The PDK used here is ASAP7 with modified .lib files: the timing, capacitance and power values were changed, while the .lef, .gds and wire RC files are unchanged. All results below are for the modified .lib, and differ from what the original PDK gives.

### src/rtl/gate_unit_arbiter.sv
// Round-robin arbiter sharing one decoder-based bitwise gate unit between two requesters.
// Accept->EVAL->RESP (response 2 cycles after accept); GATE_ARB_STATS_EN adds grant counters.
module gate_unit_arbiter #(
   parameter int W = 4
) (
   input  logic         clk,
   input  logic         rst,
   input  logic         req0_valid,
   output logic         req0_ready,
   input  logic [2:0]   req0_op,
   input  logic [W-1:0] req0_a,
   input  logic [W-1:0] req0_b,
   input  logic         req1_valid,
   output logic         req1_ready,
   input  logic [2:0]   req1_op,
   input  logic [W-1:0] req1_a,
   input  logic [W-1:0] req1_b,
   output logic         rsp_valid,
   input  logic         rsp_ready,
   output logic [W-1:0] rsp_data,
   output logic         rsp_id,
   output logic         rsp_err,
   output logic         busy
`ifdef GATE_ARB_STATS_EN
   ,
   output logic [15:0]  gnt0_cnt,
   output logic [15:0]  gnt1_cnt
`endif
);

   typedef enum logic [1:0] {S_IDLE, S_EVAL, S_RESP} state_t;

   state_t         state_q, state_d;
   logic           prio_q, prio_d;
   logic [2:0]     op_q, op_d;
   logic [W-1:0]   a_q, a_d, b_q, b_d;
   logic           id_q, id_d;
   logic           rsp_valid_q, rsp_valid_d;
   logic [W-1:0]   rsp_data_q, rsp_data_d;
   logic           rsp_id_q, rsp_id_d;
   logic           rsp_err_q, rsp_err_d;
   logic           busy_q, busy_d;
   logic           gnt0, gnt1;
   logic [W-1:0]   y0, y1, y2, y3, gate_res;

   // Grants are combinational so the winner sees ready in its request cycle.
   always_comb begin
      gnt0 = (state_q == S_IDLE) && !rst && req0_valid && (!req1_valid || !prio_q);
      gnt1 = (state_q == S_IDLE) && !rst && req1_valid && (!req0_valid ||  prio_q);
   end

   always_comb begin
      y0 = ~a_q & ~b_q;
      y1 = ~a_q &  b_q;
      y2 =  a_q & ~b_q;
      y3 =  a_q &  b_q;
      gate_res = '0;
      case (op_q)
         3'd0:    gate_res = y3;
         3'd1:    gate_res = y1 | y2 | y3;
         3'd2:    gate_res = ~a_q;
         3'd3:    gate_res = y0;
         3'd4:    gate_res = ~y3;
         3'd5:    gate_res = y1 | y2;
         3'd6:    gate_res = y0 | y3;
         default: gate_res = '0;
      endcase
   end

   always_comb begin
      state_d     = state_q;
      prio_d      = prio_q;
      op_d        = op_q;
      a_d         = a_q;
      b_d         = b_q;
      id_d        = id_q;
      rsp_valid_d = rsp_valid_q;
      rsp_data_d  = rsp_data_q;
      rsp_id_d    = rsp_id_q;
      rsp_err_d   = rsp_err_q;
      case (state_q)
         S_IDLE: begin
            if (gnt0 || gnt1) begin
               state_d = S_EVAL;
               id_d    = gnt1;
               prio_d  = gnt0;
               op_d    = gnt1 ? req1_op : req0_op;
               a_d     = gnt1 ? req1_a  : req0_a;
               b_d     = gnt1 ? req1_b  : req0_b;
            end
         end
         S_EVAL: begin
            state_d     = S_RESP;
            rsp_valid_d = 1'b1;
            rsp_data_d  = gate_res;
            rsp_id_d    = id_q;
            rsp_err_d   = (op_q == 3'd7);
         end
         S_RESP: begin
            if (rsp_ready) begin
               state_d     = S_IDLE;
               rsp_valid_d = 1'b0;
            end
         end
         default: state_d = S_IDLE;
      endcase
      busy_d = (state_d != S_IDLE);
   end

   always_ff @(posedge clk or posedge rst) begin
      if (rst) begin
         state_q     <= S_IDLE;
         prio_q      <= 1'b0;
         op_q        <= '0;
         a_q         <= '0;
         b_q         <= '0;
         id_q        <= 1'b0;
         rsp_valid_q <= 1'b0;
         rsp_data_q  <= '0;
         rsp_id_q    <= 1'b0;
         rsp_err_q   <= 1'b0;
         busy_q      <= 1'b0;
      end else begin
         state_q     <= state_d;
         prio_q      <= prio_d;
         op_q        <= op_d;
         a_q         <= a_d;
         b_q         <= b_d;
         id_q        <= id_d;
         rsp_valid_q <= rsp_valid_d;
         rsp_data_q  <= rsp_data_d;
         rsp_id_q    <= rsp_id_d;
         rsp_err_q   <= rsp_err_d;
         busy_q      <= busy_d;
      end
   end

   assign req0_ready = gnt0;
   assign req1_ready = gnt1;
   assign rsp_valid  = rsp_valid_q;
   assign rsp_data   = rsp_data_q;
   assign rsp_id     = rsp_id_q;
   assign rsp_err    = rsp_err_q;
   assign busy       = busy_q;

`ifdef GATE_ARB_STATS_EN
   logic [15:0] gnt0_cnt_q, gnt0_cnt_d, gnt1_cnt_q, gnt1_cnt_d;

   // Saturating counters so long runs never wrap back to small values.
   always_comb begin
      gnt0_cnt_d = gnt0_cnt_q;
      gnt1_cnt_d = gnt1_cnt_q;
      if (gnt0 && gnt0_cnt_q != 16'hFFFF) gnt0_cnt_d = gnt0_cnt_q + 16'd1;
      if (gnt1 && gnt1_cnt_q != 16'hFFFF) gnt1_cnt_d = gnt1_cnt_q + 16'd1;
   end

   always_ff @(posedge clk or posedge rst) begin
      if (rst) begin
         gnt0_cnt_q <= '0;
         gnt1_cnt_q <= '0;
      end else begin
         gnt0_cnt_q <= gnt0_cnt_d;
         gnt1_cnt_q <= gnt1_cnt_d;
      end
   end

   assign gnt0_cnt = gnt0_cnt_q;
   assign gnt1_cnt = gnt1_cnt_q;
`endif

endmodule

### config.mk
export PLATFORM = asap7
export DESIGN_NAME = gate_unit_arbiter
export DESIGN_NICKNAME = d
export VERILOG_FILES = /design/src/rtl/gate_unit_arbiter.sv
export SDC_FILE = /design/constraint.sdc
export NUM_CORES = 1
export LEC_CHECK = 0
export ABC_CLOCK_PERIOD_IN_PS = 231
export BUFFER_PORTS_ARGS = -buffer_cell BUFx4_ASAP7_75t_R
export CAP_MARGIN = 15
export CORE_MARGIN = 1.2
export CORE_UTILIZATION = 55
export CORNER = TC
export CTS_CLUSTER_DIAMETER = 10
export CTS_CLUSTER_SIZE = 16
export DETAILED_ROUTE_END_ITERATION = 8
export PLACE_DENSITY = 0.8
export SKIP_LAST_GASP = 1
export SYNTH_ARGS = -nofsm -noshare
export SYNTH_HDL_FRONTEND = slang
export SYNTH_SLANG_ARGS = --single-unit
export TC_NLDM_LIB_FILES = /design/modified/asap7sc7p5t_AO_RVT_TT_nldm_211120.lib /design/modified/asap7sc7p5t_INVBUF_RVT_TT_nldm_220122.lib /design/modified/asap7sc7p5t_OA_RVT_TT_nldm_211120.lib /design/modified/asap7sc7p5t_SIMPLE_RVT_TT_nldm_211120.lib /design/modified/asap7sc7p5t_SEQ_RVT_TT_nldm_220123.lib
### constraint.sdc
# times in ps, capacitances in fF
create_clock -name clk -period 231 [get_ports clk]
set_clock_uncertainty 10 [all_clocks]
set_input_delay 57.75 -clock clk [delete_from_list [all_inputs] [get_ports clk]]
set_output_delay 57.75 -clock clk [all_outputs]
set_load 2 [all_outputs]
### asap7_excerpts/config.mk
# Some lines of asap7/config.mk
# The design's config.mk overrides what is set with ?=.
export DONT_USE_CELLS          = *x1p*_ASAP7* *xp*_ASAP7*
export DONT_USE_CELLS          += SDF* ICG*
export IO_PLACER_H             ?= M4
export IO_PLACER_V             ?= M5
export MIN_ROUTING_LAYER       ?= M2
export MIN_CLK_ROUTING_LAYER   ?= M4
export MAX_ROUTING_LAYER       ?= M7
### asap7_excerpts/tech.lef
# Some lines of asap7/lef/asap7_tech_1x_201209.lef
LAYER M1
  TYPE ROUTING ;
  DIRECTION VERTICAL ;
  PITCH 0.036 ;
  WIDTH 0.018 ;
END M1
LAYER M2
  TYPE ROUTING ;
  DIRECTION HORIZONTAL ;
  WIDTH 0.018 ;
  PITCH 0.045 0.036 ;
END M2
LAYER M3
  TYPE ROUTING ;
  DIRECTION VERTICAL ;
  PITCH 0.036 ;
  WIDTH 0.018 ;
END M3
LAYER M4
  TYPE ROUTING ;
  DIRECTION HORIZONTAL ;
  PITCH 0.048 ;
  WIDTH 0.024 ;
END M4
LAYER M5
  TYPE ROUTING ;
  DIRECTION VERTICAL ;
  PITCH 0.048 ;
  WIDTH 0.024 ;
END M5
LAYER M6
  TYPE ROUTING ;
  DIRECTION HORIZONTAL ;
  PITCH 0.064 ;
  WIDTH 0.032 ;
END M6
LAYER M7
  TYPE ROUTING ;
  DIRECTION VERTICAL ;
  PITCH 0.064 ;
  WIDTH 0.032 ;
  TYPE ROUTING ;
  DIRECTION VERTICAL ;
END M7
# Some lines of asap7/lef/asap7sc7p5t_28_R_1x_220121a.lef
SITE asap7sc7p5t
  CLASS CORE ;
  SIZE 0.054 BY 0.270 ;
END asap7sc7p5t
### asap7_excerpts/setRC.tcl
# Some lines of asap7/setRC.tcl
# kohm/um and fF/um, for estimates until the routed wires are extracted.
set_layer_rc -layer M2 -resistance 4.62311E-02 -capacitance 1.84542E-01
set_layer_rc -layer M3 -resistance 3.63251E-02 -capacitance 1.53955E-01
set_layer_rc -layer M4 -resistance 2.03083E-02 -capacitance 1.89434E-01
set_layer_rc -layer M5 -resistance 1.93005E-02 -capacitance 1.71593E-01
set_layer_rc -layer M6 -resistance 1.18619E-02 -capacitance 1.76146E-01
set_layer_rc -layer M7 -resistance 1.25311E-02 -capacitance 1.47030E-01
set_wire_rc -signal -resistance 3.23151E-02 -capacitance 1.73323E-01
set_wire_rc -clock -resistance 5.13971E-02 -capacitance 1.44549E-01
### asap7_excerpts/modified/cells.lib
/* modified .lib: these are not the original PDK's values */
/* An excerpt, not the whole library; the values are the modified ones that the flow read. It holds,
   for a selection of cell families, the type with the most instances after synthesis (run 1). It
   also covers part of the worst setup path after synthesis (run 1). Some of that path's arcs have
   their delay table, with only the index points near the path's slews and loads. Further tables are
   examples, with their first few index points only. Units and nominal conditions, the same in each
   file, are given once. Everything else is left out. */
/* /design/modified/asap7sc7p5t_AO_RVT_TT_nldm_211120.lib (modified) */
library (asap7sc7p5t_AO_RVT_TT_nldm_211120) {
  delay_model : table_lookup;
  capacitive_load_unit (1,ff);
  leakage_power_unit : "1pW";
  time_unit : "1ps";
  voltage_unit : "1V";
  input_threshold_pct_fall : 50;
  input_threshold_pct_rise : 50;
  nom_voltage : 0.7;
  output_threshold_pct_fall : 50;
  output_threshold_pct_rise : 50;
  slew_lower_threshold_pct_fall : 10;
  slew_lower_threshold_pct_rise : 10;
  slew_upper_threshold_pct_fall : 90;
  slew_upper_threshold_pct_rise : 90;
  lu_table_template (delay_template_7x7_x1) {
    variable_1 : input_net_transition;
    variable_2 : total_output_net_capacitance;
  }
  cell (AOI21x1_ASAP7_75t_R) {
    area : 0.11664;
    leakage_power () {
      value : 88.8713;
    }
    pin (Y) {
      direction : output;
      function : "(!A1 * !B) + (!A2 * !B)";
      timing () {
        related_pin : "A1";
        timing_sense : negative_unate;
        timing_type : combinational;
        cell_rise (delay_template_7x7_x1) {
          index_1 ("5, 10, 20");
          index_2 ("0.36, 0.72");
          values ( \
            "7.31935, 8.68816", \
            "8.43658, 9.7924", \
            "10.1035, 11.7357" \
          );
        }
      }
    }
    pin (A1) {
      direction : input;
      capacitance : 1.10139;
    }
    pin (A2) {
      direction : input;
      capacitance : 0.953656;
    }
    pin (B) {
      direction : input;
      capacitance : 1.12303;
    }
  }
}
/* /design/modified/asap7sc7p5t_INVBUF_RVT_TT_nldm_220122.lib (modified) */
library (asap7sc7p5t_INVBUF_RVT_TT_nldm_211120) {
  lu_table_template (delay_template_7x7_x1) {
    variable_1 : input_net_transition;
    variable_2 : total_output_net_capacitance;
  }
  power_lut_template (power_template_7x7_x1) {
    variable_1 : input_transition_time;
    variable_2 : total_output_net_capacitance;
  }
  cell (BUFx2_ASAP7_75t_R) {
    area : 0.0729;
    leakage_power () {
      value : 120.055;
    }
    pin (Y) {
      direction : output;
      function : "A";
    }
    pin (A) {
      direction : input;
      capacitance : 0.560993;
    }
  }
  cell (BUFx3_ASAP7_75t_R) {
    area : 0.08748;
    pin (Y) {
      direction : output;
      function : "A";
      timing () {
        related_pin : "A";
        timing_sense : positive_unate;
        timing_type : combinational;
        cell_rise (delay_template_7x7_x1) {
          index_1 ("5, 10, 20");
          index_2 ("2.88, 5.76, 11.52");
          values ( \
            "15.259, 18.8893, 25.6626", \
            "16.7727, 20.4007, 27.1817", \
            "19.5827, 23.1865, 29.8946" \
          );
        }
      }
    }
    pin (A) {
      direction : input;
      capacitance : 0.661069;
    }
  }
  cell (INVx1_ASAP7_75t_R) {
    area : 0.04374;
    leakage_power () {
      value : 60.879;
    }
    pin (Y) {
      direction : output;
      function : "!A";
      timing () {
        related_pin : "A";
        timing_sense : negative_unate;
        timing_type : combinational;
        cell_rise (delay_template_7x7_x1) {
          index_1 ("5, 10");
          index_2 ("11.52, 23.04");
          values ( \
            "29.8147, 57.0511", \
            "30.8649, 58.0644" \
          );
        }
      }
      internal_power () {
        related_pin : "A";
        rise_power (power_template_7x7_x1) {
          index_1 ("5, 10");
          index_2 ("0.72, 1.44, 2.88");
          values ( \
            "0.132518, 0.135985, 0.138328", \
            "0.126698, 0.129969, 0.130971" \
          );
        }
      }
    }
    pin (A) {
      direction : input;
      capacitance : 0.508341;
    }
  }
}
/* /design/modified/asap7sc7p5t_OA_RVT_TT_nldm_211120.lib (modified) */
library (asap7sc7p5t_OA_RVT_TT_nldm_211120) {
  lu_table_template (delay_template_7x7_x1) {
    variable_1 : input_net_transition;
    variable_2 : total_output_net_capacitance;
  }
  power_lut_template (power_template_7x7_x1) {
    variable_1 : input_transition_time;
    variable_2 : total_output_net_capacitance;
  }
  cell (OA211x2_ASAP7_75t_R) {
    area : 0.11664;
    leakage_power () {
      value : 134.679;
    }
    pin (Y) {
      direction : output;
      function : "(A1 * B * C) + (A2 * B * C)";
      timing () {
        related_pin : "A1";
        timing_sense : positive_unate;
        timing_type : combinational;
        cell_rise (delay_template_7x7_x1) {
          index_1 ("5, 10");
          index_2 ("1.44, 2.88");
          values ( \
            "17.1925, 19.9286", \
            "18.1133, 20.8528" \
          );
        }
      }
      internal_power () {
        related_pin : "C";
        when : "(!A1 * A2 * B)";
        rise_power (power_template_7x7_x1) {
          index_1 ("5, 10, 20");
          index_2 ("1.44, 2.88, 5.76");
          values ( \
            "0.209819, 0.216711, 0.225516", \
            "0.207621, 0.214668, 0.224079", \
            "0.206056, 0.212563, 0.221407" \
          );
        }
      }
    }
    pin (A1) {
      direction : input;
      capacitance : 0.37095;
    }
    pin (A2) {
      direction : input;
      capacitance : 0.39285;
    }
    pin (B) {
      direction : input;
      capacitance : 0.299297;
    }
    pin (C) {
      direction : input;
      capacitance : 0.307385;
    }
  }
}
/* /design/modified/asap7sc7p5t_SIMPLE_RVT_TT_nldm_211120.lib (modified) */
library (asap7sc7p5t_SIMPLE_RVT_TT_nldm_211120) {
  lu_table_template (delay_template_7x7_x1) {
    variable_1 : input_net_transition;
    variable_2 : total_output_net_capacitance;
  }
  cell (AND3x1_ASAP7_75t_R) {
    area : 0.08748;
    leakage_power () {
      value : 67.5092;
    }
    pin (Y) {
      direction : output;
      function : "(A * B * C)";
    }
    pin (A) {
      direction : input;
      capacitance : 0.55437;
    }
    pin (B) {
      direction : input;
      capacitance : 0.519834;
    }
    pin (C) {
      direction : input;
      capacitance : 0.519153;
    }
  }
  cell (AND5x1_ASAP7_75t_R) {
    area : 0.11664;
    pin (Y) {
      direction : output;
      function : "(A * B * C * D * E)";
      timing () {
        related_pin : "D";
        timing_sense : positive_unate;
        timing_type : combinational;
        cell_rise (delay_template_7x7_x1) {
          index_1 ("80, 160");
          index_2 ("5.76, 11.52");
          values ( \
            "51.8942, 69.1816", \
            "57.2903, 74.6717" \
          );
        }
      }
    }
    pin (A) {
      direction : input;
      capacitance : 0.484527;
    }
    pin (B) {
      direction : input;
      capacitance : 0.439602;
    }
    pin (C) {
      direction : input;
      capacitance : 0.43873;
    }
    pin (D) {
      direction : input;
      capacitance : 0.440083;
    }
    pin (E) {
      direction : input;
      capacitance : 0.474723;
    }
  }
  cell (MAJx2_ASAP7_75t_R) {
    area : 0.13122;
    leakage_power () {
      value : 135.682;
    }
    pin (Y) {
      direction : output;
      function : "(A * B) + (A * C) + (B * C)";
      timing () {
        related_pin : "A";
        timing_sense : positive_unate;
        timing_type : combinational;
        cell_rise (delay_template_7x7_x1) {
          index_1 ("5, 10");
          index_2 ("1.44, 2.88");
          values ( \
            "19.6258, 23.1084", \
            "20.9618, 24.4374" \
          );
        }
      }
    }
    pin (A) {
      direction : input;
      capacitance : 0.579689;
    }
    pin (B) {
      direction : input;
      capacitance : 1.09388;
    }
    pin (C) {
      direction : input;
      capacitance : 0.93024;
    }
  }
  cell (NAND2x1_ASAP7_75t_R) {
    area : 0.08748;
    leakage_power () {
      value : 57.4784;
    }
    pin (Y) {
      direction : output;
      function : "(!A) + (!B)";
      timing () {
        related_pin : "A";
        timing_sense : negative_unate;
        timing_type : combinational;
        cell_rise (delay_template_7x7_x1) {
          index_1 ("5, 10, 20");
          index_2 ("0.72, 1.44, 2.88");
          values ( \
            "8.92431, 11.4735, 16.4456", \
            "10.3995, 13.0324, 17.9879", \
            "13.5456, 16.1289, 21.1458" \
          );
        }
      }
    }
    pin (A) {
      direction : input;
      capacitance : 0.881263;
    }
    pin (B) {
      direction : input;
      capacitance : 0.881395;
    }
  }
  cell (NOR2x1_ASAP7_75t_R) {
    area : 0.08748;
    leakage_power () {
      value : 76.3184;
    }
    pin (Y) {
      direction : output;
      function : "(!A * !B)";
      timing () {
        related_pin : "A";
        timing_sense : negative_unate;
        timing_type : combinational;
        cell_rise (delay_template_7x7_x1) {
          index_1 ("5, 10");
          index_2 ("0.72, 1.44, 2.88");
          values ( \
            "7.50189, 9.76969, 14.2373", \
            "8.71725, 11.003, 15.4938" \
          );
        }
      }
    }
    pin (A) {
      direction : input;
      capacitance : 0.811102;
    }
    pin (B) {
      direction : input;
      capacitance : 0.823916;
    }
  }
  cell (OR5x1_ASAP7_75t_R) {
    area : 0.11664;
    leakage_power () {
      value : 50.7026;
    }
    pin (Y) {
      direction : output;
      function : "(A) + (B) + (C) + (D) + (E)";
      timing () {
        related_pin : "A";
        timing_sense : positive_unate;
        timing_type : combinational;
        cell_rise (delay_template_7x7_x1) {
          index_1 ("5, 10, 20");
          index_2 ("0.72, 1.44, 2.88");
          values ( \
            "13.233, 15.8224, 20.5779", \
            "14.6183, 17.1872, 21.9287", \
            "17.266, 19.8157, 24.5398" \
          );
        }
      }
    }
    pin (A) {
      direction : input;
      capacitance : 0.377163;
    }
    pin (B) {
      direction : input;
      capacitance : 0.342857;
    }
    pin (C) {
      direction : input;
      capacitance : 0.341644;
    }
    pin (D) {
      direction : input;
      capacitance : 0.342104;
    }
    pin (E) {
      direction : input;
      capacitance : 0.369339;
    }
  }
  cell (TIEHIx1_ASAP7_75t_R) {
    area : 0.04374;
    leakage_power () {
      value : 0.797918;
    }
    pin (H) {
      direction : output;
      function : "1";
    }
  }
  cell (XNOR2x1_ASAP7_75t_R) {
    area : 0.17496;
    leakage_power () {
      value : 153.35;
    }
    pin (Y) {
      direction : output;
      function : "(A * B) + (!A * !B)";
      timing () {
        related_pin : "A";
        timing_sense : positive_unate;
        timing_type : combinational;
        when : "B";
        cell_rise (delay_template_7x7_x1) {
          index_1 ("5, 10, 20");
          index_2 ("0.72, 1.44");
          values ( \
            "19.6321, 21.8453", \
            "21.0942, 23.21", \
            "24.2826, 26.3878" \
          );
        }
      }
    }
    pin (A) {
      direction : input;
      capacitance : 1.32202;
    }
    pin (B) {
      direction : input;
      capacitance : 1.31922;
    }
  }
}
/* /design/modified/asap7sc7p5t_SEQ_RVT_TT_nldm_220123.lib (modified) */
library (asap7sc7p5t_SEQ_RVT_TT_nldm_220123) {
  lu_table_template (delay_template_7x7) {
    variable_1 : input_net_transition;
    variable_2 : total_output_net_capacitance;
  }
  power_lut_template (passive_power_template_7x1) {
    variable_1 : input_transition_time;
  }
  cell (DFFASRHQNx1_ASAP7_75t_R) {
    area : 0.37908;
    leakage_power () {
      value : 291.441;
    }
    pin (QN) {
      direction : output;
      function : "IQN";
      timing () {
        related_pin : "CLK";
        timing_sense : non_unate;
        timing_type : rising_edge;
        cell_rise (delay_template_7x7) {
          index_1 ("5, 10, 20");
          index_2 ("0.72, 1.44, 2.88");
          values ( \
            "39.4902, 43.4839, 50.0512", \
            "40.8182, 44.8106, 51.3824", \
            "43.4019, 47.4076, 53.9723" \
          );
        }
      }
    }
    pin (CLK) {
      direction : input;
      capacitance : 0.402722;
      internal_power () {
        when : "(!D * !RESETN * !SETN * !QN)";
        rise_power (passive_power_template_7x1) {
          index_1 ("5, 10");
          values ( \
            "0.275024, 0.272031" \
          );
        }
      }
    }
    pin (D) {
      direction : input;
      capacitance : 0.488661;
    }
    pin (RESETN) {
      direction : input;
      capacitance : 0.643617;
    }
    pin (SETN) {
      direction : input;
      capacitance : 0.939122;
    }
    ff (IQN,IQNN) {
      clear : "!SETN";
      clocked_on : "CLK";
      next_state : "!D";
      preset : "!RESETN";
    }
  }
}
# results with the modified .lib
# The excerpt's cells in the synthesized netlist (run 1)
# cell_type count total_area_um2
set synth_cell_usage {}
lappend synth_cell_usage {INVx1 42 1.837}
lappend synth_cell_usage {DFFASRHQNx1 23 8.719}
lappend synth_cell_usage {OA211x2 14 1.633}
lappend synth_cell_usage {AOI21x1 12 1.400}
lappend synth_cell_usage {BUFx2 12 0.875}
lappend synth_cell_usage {OR5x1 11 1.283}
lappend synth_cell_usage {NAND2x1 8 0.700}
lappend synth_cell_usage {BUFx3 5 0.437}
lappend synth_cell_usage {AND3x1 4 0.350}
lappend synth_cell_usage {NOR2x1 4 0.350}
lappend synth_cell_usage {XNOR2x1 3 0.525}
lappend synth_cell_usage {MAJx2 2 0.262}
lappend synth_cell_usage {AND5x1 2 0.233}
lappend synth_cell_usage {TIEHIx1 1 0.044}
lappend synth_cell_usage {{types not in the excerpt (18)} 49 5.672}
lappend synth_cell_usage {total 192 24.319}

# Worst setup path after synthesis (run 1), arc by arc
# Ideal clock, no wire load.
dict set report synth_path_start {
  path_type {in2out}
  input_arrival_ps 57.8
}
# cell_type arc edges in_slew_ps output_load_fF cell_delay_ps
set synth_arcs {}
lappend synth_arcs {INVx1 {A to Y} {fall to rise} 0.0 15.76 38.8}
lappend synth_arcs {AND5x1 {D to Y} {rise to rise} 83.6 1.84 40.4}
lappend synth_arcs {BUFx3 {A to Y} {rise to rise} 19.8 5.65 23.0}
dict set report synth_path_end {
  t_arrival_ps 159.9
  required_time_ps 163.2
  path_slack_ps 3.3
}

# results with the modified .lib
==> results of run 1 <==
==> cell type report <==
class | count | area [sq um] | share of cell area (%)
multi-input cells | 107 | 12.1 | 40.4
well taps | 48 | 1.40 | 4.67
clock buffers | 4 | 0.365 | 1.22
tie cells | 23 | 1.01 | 3.36
flip-flops and latches | 23 | 8.72 | 29.1
repair buffers | 45 | 4.52 | 15.1
inverters | 42 | 1.84 | 6.13
==> sequential cells by signal, indices dropped and copies added (netlist names) <==
signal / count
a_q: 4
rsp_valid: 1
op_q: 3
prio_q: 1
state_q: 2
busy: 1
b_q: 4
rsp_data: 4
rsp_err: 1
id_q: 1
rsp_id: 1
==> layer usage <==
layer  track usage (%)  share of wire, %  up-vias
M7                   0                 0        -
M6                   0                 0        0
M5                1.98               2.5        0
M4                3.08                12       11
M3                13.7                49       80
M2                14.0                36      925
M1                   -                 -      732
==> cell usage in the layout, fill, tap and decap left out, types with 3 or more instances in the layout <==
master and instances:
OA211x2 14, AO22x1 5, BUFx3 9, INVx1 42, TIEHIx1 23, BUFx2 3
AO21x1 6, AOI21x1 12, DFFASRHQNx1 23, BUFx4 34, OA21x2 5, OR4x1 5
OAI21x1 6, XNOR2x1 3, NOR2x1 4, OR5x1 11, AND3x1 4, XNOR2x2 3
OA22x2 3, NAND2x1 8
==> stage by stage <==
step / instance area, sq um / hold WS [ps] / std cells
after floorplan: 25.3 / 30.0 / 214
after global placement: 29.4 / 31.9 / 286
after detailed placement: 29.4 / 31.8 / 286
after CTS: 29.9 / 14.3 / 292
after global routing: 30.0 / 12.1 / 292
final: 30.0 / 15.4 / 292
==> worst max-delay path, cell delays in order, from the launching register on <==
cell and delay [ps]:
DFFASRHQNx1 59, NAND2x1 13, AND5x1 34, BUFx4f 18
==> synth_stat cells <==
| library cell | n | share of area [%] |
|---|---|---|
| AND4x1 | 2 | 0.84 |
| AO22x1 | 5 | 2.7 |
| OR3x1 | 1 | 0.36 |
| OA22x2 | 3 | 1.8 |
| OR5x1 | 11 | 5.3 |
| OA211x2 | 14 | 6.7 |
| TIEHIx1 | 1 | 0.18 |
| AO21x1 | 6 | 2.2 |
| NOR3x1 | 1 | 0.66 |
| AO32x1 | 2 | 0.96 |
| XNOR2x1 | 3 | 2.2 |
| NOR2x1 | 4 | 1.4 |
| XNOR2x2 | 3 | 2.0 |
| OA21x2 | 5 | 2.1 |
| BUFx6f | 2 | 1.2 |
| OR2x2 | 2 | 0.72 |
| OR3x2 | 1 | 0.42 |
| AOI21x1 | 12 | 5.8 |
| AND5x1 | 2 | 0.96 |
| BUFx2 | 12 | 3.6 |
| NAND2x2 | 1 | 0.60 |
| OAI21x1 | 6 | 2.9 |
| DFFASRHQNx1 | 23 | 36 |
| OR4x1 | 5 | 2.1 |
| NAND2x1 | 8 | 2.9 |
| AND3x1 | 4 | 1.4 |
| XOR2x2 | 1 | 0.66 |
| AND2x2 | 2 | 0.72 |
| AND4x2 | 1 | 0.48 |
| BUFx3 | 5 | 1.8 |
| INVx1 | 42 | 7.6 |
| MAJx2 | 2 | 1.1 |
==> kinds of logic after synthesis <==
group | synth area share (%)
other | 0.180
DFF | 35.9
xor gates and xnor gates | 4.80
adders and majority gates | 1.08
buffers and inverters | 14.1
AOI/OAI and AO/OA | 25.1
and+or+nand+nor | 18.9
==> power by group through the flow <==
stage	combinational (W)	clock (W)	sequential [W]
after detailed placement	0.000323	0	0.000267
after global routing	0.000346	0.0000605	0.000268
final	0.000325	0.0000560	0.000262
after CTS	0.000327	0.0000567	0.000262
after floorplan	0.000316	0	0.000230
after global placement	0.000319	0	0.000266
==> worst min-delay path by stage <==
stage / startpoint / end / slack, ps / cells after the start
floorplan: id_q / id_q / 30 / 1
global placement: id_q / id_q / 32 / 1
detailed placement: id_q / id_q / 32 / 1
CTS: rsp_ready / state_q[1] / 14 / 2
global route: rsp_ready / state_q[1] / 12 / 2
finish: rsp_ready / state_q[1] / 15 / 2
==> timing repair <==
| item | CTS | global route |
|---|---|---|
| setup endpoints to repair | 2 | 2 |
| setup buffers | 2 | 0 |
| pin swaps | 2 | 1 |
| endpoints found under the hold margin | 0 | 0 |
| gates cloned | 0 | 0 |
| gates resized for setup | 2 | 1 |
==> impl_metrics.ini, run 1 <==
[die]
die_area_sq_um = 81.9
die_w_um = 9.05
core_area_sq_um = 42.7
io_pins = 37
die_h_um = 9.05
rows = 24
initial_utilization_pct = 57.0

[synth]
ys_types = 32
synth-seq-cells = 23
yosysWarnings = 1
syn_area_sq_um = 24.3
syn_inst = 192
syn_area_per_cell_sq_um = 0.127
seq_area_frac_synth_pct = 35.9

[sta]
relSlewSlack_pct = 82.2
setup_tns_ps = -1.80
tightest_slew_ps = 57.0
max_freq_ghz = 4.30
period_needed_ps = 233
slew_viol_final = 0
hold_viol = 0
rsz0062_at_grt = true
finalCritPeriodShare_pct = 101
setup_viol = 1
worst_slack_ps = -1.80

[setup_path]
start_kind = flip-flop
r2r-end = rsp_data[0]
critPathArrivalTime_ps = 165
crit_required_ps = 163
critPathLaunch = prio_q
cp-end-kind = output pin
reg2regPathDepth = 5
r2r_start = op_q[2]
critPathMaxFanout = 4
crit_end = req1_ready
critical_path_class = flip-flop to output pin
r2r_setup_slack_ps = 30

[run]
max-cap-violations = 0

[detailed_routing]
drt-vias-per-instance = 5.99
route.m3.wl_um = 198
drtAntennaViolNets = 0
route.m4.wl_um = 48
wl_um = 401
wl_m2_um = 144
drt_iter0_drc = 22
wl_per_cell_um = 1.37
drt_first_pass_iters = 2
vias = 1748
post-route-drc-count = 0

[power_and_ir_drop]
pwr_density_cell_nw_per_um2 = 21500
finalPower_w = 0.000643
peakVddDrop_mv = 4.46
p_leak_nw = 18.0
p_int_w = 0.000403
comb_power_share_pct = 50.6
clockPowerShare_pct = 8.7
switching_share_pct = 37.4
p_seq_share_pct = 40.7
p_sw_w = 0.000240

[finish]
drive_gt1_share_pct = 34.4
nNetsFinal = 272
fillers = 256
final_util_pct = 70.2
diodes = 0
syn_to_final_growth_pct = 23.2

[place]
port_buffers = 36
dp_hpwl_um = 341
place_congestion = 0.493
pre_cts_ws_ps = 15.4

[clocking]
clock_latency_ps = 40
h-tree-depth = 1
cts_made_buffers = 3
cts_sinks = 23
cts_hold_buf = 0
cts.clk_slew.worst_paths_ps = 31
clock_path_buffers = 2
cts-root-buf = BUFx2
cts_tree = built

[status]
status = finished, violations left
violations = setup timing

[global_routing]
grt_pass1_wl_um = 722
grt_max_degree = 24
grt-ovfl-total = 0
grt_usage_pct = 6.72
grt_pass1_vias = 1688

[hold_path]
min_path_type = input port to flip-flop
No activity file was read; power rests on OpenSTA's default activity.
==> run 2: changes to the inputs <==
--- a/config.mk
+++ b/config.mk
@@ -5,16 +5,18 @@
 export SDC_FILE = /design/constraint.sdc
 export NUM_CORES = 1
 export LEC_CHECK = 0
-export ABC_CLOCK_PERIOD_IN_PS = 231
+export ABC_CLOCK_PERIOD_IN_PS = 250
 export BUFFER_PORTS_ARGS = -buffer_cell BUFx4_ASAP7_75t_R
 export CAP_MARGIN = 15
+export CELL_PAD_IN_SITES_DETAIL_PLACEMENT = 0
+export CELL_PAD_IN_SITES_GLOBAL_PLACEMENT = 1
 export CORE_MARGIN = 1.2
-export CORE_UTILIZATION = 55
+export CORE_UTILIZATION = 43
 export CORNER = TC
 export CTS_CLUSTER_DIAMETER = 10
 export CTS_CLUSTER_SIZE = 16
 export DETAILED_ROUTE_END_ITERATION = 8
-export PLACE_DENSITY = 0.8
+export PLACE_DENSITY = 0.81
 export SKIP_LAST_GASP = 1
 export SYNTH_ARGS = -nofsm -noshare
 export SYNTH_HDL_FRONTEND = slang
==> constraint.sdc (replaced) <==
# times in ps, capacitances in fF
create_clock -name clk -period 250 [get_ports clk]
set_clock_uncertainty 10 [all_clocks]
set_input_delay 62.5 -clock clk [delete_from_list [all_inputs] [get_ports clk]]
set_output_delay 62.5 -clock clk [all_outputs]
set_load 2 [all_outputs]
# results with the modified .lib
==> run 2 against run 1 <==
Compared with the run above: the flow now finishes without violations; power down 7.6%; critical path depth unchanged; combinational power down 8.3%; register-to-register slack better by 25 ps; final area about the same; die area up 20%; sequential power down 7.6%; hold slack better by 3.7 ps; core utilization down 15 points; global-route usage down 1.3 points; routed wire length up 3.2%; non-clock buffer count down 1; critical path type unchanged.
==> impl_metrics.ini, run 2 (synthesis results as in run 1) <==
[global_routing]
grt_pass1_wl_um = 711
grt-ovfl-total = 0
grt_max_degree = 24
grt_usage_pct = 5.45
grt_pass1_vias = 1643

[die]
die_area_sq_um = 98.4
io_pins = 37
core_area_sq_um = 54.3
die_h_um = 9.92
die_w_um = 9.92
initial_utilization_pct = 44.8
rows = 27

[clocking]
cts_made_buffers = 3
cts_hold_buf = 0
cts-root-buf = BUFx2
post_cts_resized = 0
clock_path_buffers = 2
cts_sinks = 23
cts.clk_slew.worst_paths_ps = 33
clock_latency_ps = 42
h-tree-depth = 1
cts_tree = built

[place]
dp_hpwl_um = 345
pre_cts_ws_ps = 24.9
place_congestion = 0.545
port_buffers = 36

[setup_path]
r2r-end = b_q[3]
start_kind = flip-flop
critPathLaunch = prio_q
critPathArrivalTime_ps = 171
slowest_stage = DFFASRHQNx1
cp_cell_sequence = NAND2x1 > AND5x1 > BUFx4
r2r_start = state_q[1]
critPathMaxFanout = 4
cp-end-kind = output pin
slowest_delay_ps = 58
crit_cells = 3
r2r_setup_slack_ps = 54
crit_end = req1_ready
critPathBufInv = 1
cpLargestDelayFamily = flip-flops
critical_path_class = flip-flop to output pin
reg2regPathDepth = 6
crit_required_ps = 178

[detailed_routing]
post-route-drc-count = 0
vias = 1720
drtAntennaViolNets = 0
route.m3.wl_um = 194
wl_per_cell_um = 1.39
maxUsedRoutingLayer = M5
drt-vias-per-instance = 5.79
drt_iter0_drc = 49
drt_first_pass_iters = 3
wl_m2_um = 169
route.m4.wl_um = 38
wl_um = 414

[finish]
fillers = 327
final_cell_mix = INVx1, BUFx4, DFFASRHQNx1, TIEHIx1, OA211x2
final_common_cell = INVx1
diodes = 0
syn_to_final_growth_pct = 23.3
drive_gt1_share_pct = 34.2
nNetsFinal = 271

[sta]
period_needed_ps = 244
rsz0062_at_grt = false
slew_viol_final = 0
relSlewSlack_pct = 80.9
setup_viol = 0
worst_slack_ps = 6.23
finalCritPeriodShare_pct = 97.5
hold_viol = 0
max_freq_ghz = 4.10
whs_ps = 19.1
tightest_slew_ps = 61.1
setup_tns_ps = 0

[power_and_ir_drop]
p_leak_nw = 17.7
peakVddDrop_mv = 4.26
pwr_density_cell_nw_per_um2 = 19800

[hold_path]
min_path_type = input port to flip-flop

[status]
status = finished, final reports clean

[run]
max-cap-violations = 0
-- run 2: cell types whose count changed in the layout (fill, tap and decap cells not counted) --
cell    before  now
BUFx4f       1    0
BUFx4       34   36
BUFx6f       2    1
BUFx3        9    8
-- run 2: worst min path at each step --
stage | startpoint | to | slack, ps | depth (start not counted)
global placement | id_q | id_q | 32 | 1
finish | rsp_ready | state_q[1] | 19 | 2
floorplan | id_q | id_q | 30 | 1
detailed placement | id_q | id_q | 32 | 1
global route | rsp_ready | state_q[1] | 16 | 2
CTS | rsp_ready | state_q[1] | 18 | 2
-- run 2: final cells by class --
type | count | area (sq um) | area share [%]
Tie cell | 23 | 1.01 | 3.35
Inverter | 42 | 1.84 | 6.13
Clock buffer | 4 | 0.365 | 1.22
Sequential cell | 23 | 8.72 | 29.1
Multi-Input combinational cell | 107 | 12.1 | 40.4
Timing Repair Buffer | 44 | 4.37 | 14.6
Tap cell | 54 | 1.57 | 5.25
-- run 2: per-layer routing --
| layer | track usage [%] | vias up |
|---|---|---|
| M7 | 0 | - |
| M6 | 0 | 0 |
| M5 | 2.22 | 0 |
| M4 | 2.38 | 9 |
| M3 | 10.2 | 68 |
| M2 | 11.9 | 911 |
| M1 | - | 732 |
-- run 2: through the flow --
stage | total power [W] | std cells | util (%) | cell area (sq um)
2_1_floorplan | 0.000504 | 214 | - | 25.3
4_1_cts | 0.000598 | 297 | 55.2 | 30.0
3_3_place_gp | 0.000541 | 291 | 54.2 | 29.5
6_report | 0.000594 | 297 | 55.2 | 30.0
3_5_place_dp | 0.000544 | 291 | 54.2 | 29.5
5_1_grt | 0.000622 | 297 | 55.2 | 30.0
-- run 2: where the power goes --
part           switching (W)  leakage [nW]  internal (W)
Combinational       0.000124          13.2      0.000173
Sequential         0.0000658          4.16      0.000176
Clock              0.0000318         0.360     0.0000218
-- run 2: what timing repair did --
item,4_1_cts,5_1_grt
endpoints found under the setup margin,2,0
setup buffers,2,0
endpoints found under the hold margin,0,0
==> run 3: changes to the inputs <==
--- a/config.mk
+++ b/config.mk
@@ -17,6 +17,7 @@
 export CTS_CLUSTER_SIZE = 16
 export DETAILED_ROUTE_END_ITERATION = 8
 export PLACE_DENSITY = 0.81
+export SETUP_SLACK_MARGIN = 50.0
 export SKIP_LAST_GASP = 1
 export SYNTH_ARGS = -nofsm -noshare
 export SYNTH_HDL_FRONTEND = slang
# results with the modified .lib
==> run 3 against run 2 <==
Compared with the run above: via count is 2.5% higher; cell count is 1.7% higher; die area stayed put; global-route usage is 0.20 points higher; worst setup slack better by 10 ps.
==> impl_metrics.ini, run 3 (synthesis results as in run 1) <==
[run]
max-cap-violations = 0

[detailed_routing]
drt_iter0_drc = 19
route.m4.wl_um = 45
route.m3.wl_um = 201
post-route-drc-count = 0
drt_first_pass_iters = 3
drtAntennaViolNets = 0
wl_m2_um = 184
wl_per_cell_um = 1.46
wl_um = 441
drt-vias-per-instance = 5.84
vias = 1763

[finish]
drive_gt1_share_pct = 36.7
syn_to_final_growth_pct = 27.4
nNetsFinal = 276
fillers = 306
final_cell_mix = INVx1, BUFx4, DFFASRHQNx1, TIEHIx1, OA211x2
final_common_cell = INVx1
diodes = 0

[clocking]
cts-root-buf = BUFx2
cts_tree = built
cts.clk_slew.worst_paths_ps = 34
cts_made_buffers = 3
clock_latency_ps = 42
h-tree-depth = 1
cts_hold_buf = 0
clock_path_buffers = 2
cts_sinks = 23

[global_routing]
grt_max_degree = 22
grt-ovfl-total = 0
grt_pass1_wl_um = 729
grt_pass1_vias = 1633
grt_usage_pct = 5.65

[hold_path]
min_path_type = input port to asynchronous set/reset pin

[place]
pre_cts_ws_ps = 23.7
place_congestion = 0.561
dp_hpwl_um = 345
port_buffers = 36

[sta]
max_freq_ghz = 4.28
hold_viol = 0
setup_viol = 0
rsz0062_at_grt = true
slew_viol_final = 0
setup_tns_ps = 0
tightest_slew_ps = 63.3
finalCritPeriodShare_pct = 93.4
relSlewSlack_pct = 80.2
period_needed_ps = 233
worst_slack_ps = 16.6

[die]
die_area_sq_um = 98.4
die_h_um = 9.92
rows = 27
initial_utilization_pct = 44.8
io_pins = 37
die_w_um = 9.92
core_area_sq_um = 54.3

[setup_path]
critPathMaxFanout = 4
critical_path_class = flip-flop to output pin
cp-end-kind = output pin
reg2regPathDepth = 7
critPathArrivalTime_ps = 161
start_kind = flip-flop
crit_required_ps = 178

[power_and_ir_drop]
peakVddDrop_mv = 3.49
p_leak_nw = 19.1
pwr_density_cell_nw_per_um2 = 19700

[status]
status = finished, final reports clean
run 3: power breakdown:
group,switching [W],internal (W),total [W],leakage (nW)
registers,0.0000654,0.000176,0.000242,4.16
clock network,0.0000325,0.0000218,0.0000543,0.360
logic,0.000132,0.000182,0.000315,14.6
total,0.000230,0.000380,0.000611,19.1
run 3: critical path: stages (launching register included):
cell	delay [ps]
DFFASRHQNx1	57
OA21x2	17
AND4x2	29
BUFx6f	16
run 3: routing by layer:
| metal | part of all wire (%) | up-vias | global-route usage [%] |
|---|---|---|---|
| M1 | - | 743 | - |
| M2 | 42 | 929 | 12.6 |
| M3 | 46 | 82 | 10.6 |
| M4 | 10 | 9 | 2.30 |
| M5 | 2.5 | 0 | 2.14 |
| M6 | 0 | 0 | 0 |
| M7 | 0 | - | 0 |
run 3: timing repair:
| action | CTS | global route |
|---|---|---|
| gates resized for setup | 10 | 4 |
| setup endpoints to repair | 10 | 14 |
| setup buffers | 4 | 0 |
| gates cloned | 2 | 1 |
| pin swaps | 8 | 11 |
| hold endpoints to repair | 0 | 0 |
run 3: through the flow:
stage                     std cells  cell area [sq um]  hold slack (ps)  total power (W)  util (%)
after floorplan                 214               25.5             30.0         0.000506         -
after global placement          291               29.7             32.1         0.000542      54.6
after detailed placement        291               29.7             32.0         0.000544      54.6
after CTS                       301               30.9             16.6         0.000611      56.8
after global routing            302               31.0             15.2         0.000637      57.0
final                           302               31.0             17.2         0.000611      57.0
run 3: path summary, 6_finish.rpt:
check                      startpoint           to  slack, ps
max                            prio_q   req0_ready         17
min reg2reg                      id_q         id_q         29
min in group clk            rsp_ready   state_q[1]         18
max in group asynchronous         rst  rsp_data[3]        167
max reg2reg                state_q[1]         busy         37
min                               rst       prio_q         17
run 3: cell type report:
| class | count | area [sq um] | area share [%] |
|---|---|---|---|
| multi-input combinational | 108 | 12.4 | 40.1 |
| sequential | 23 | 8.72 | 28.1 |
| timing repair buffer | 47 | 4.90 | 15.8 |
| inverter | 42 | 1.92 | 6.21 |
| tap | 54 | 1.57 | 5.08 |
| tie | 23 | 1.01 | 3.25 |
| clock buffer | 4 | 0.365 | 1.18 |
| timing repair inverter | 1 | 0.0583 | 0.188 |
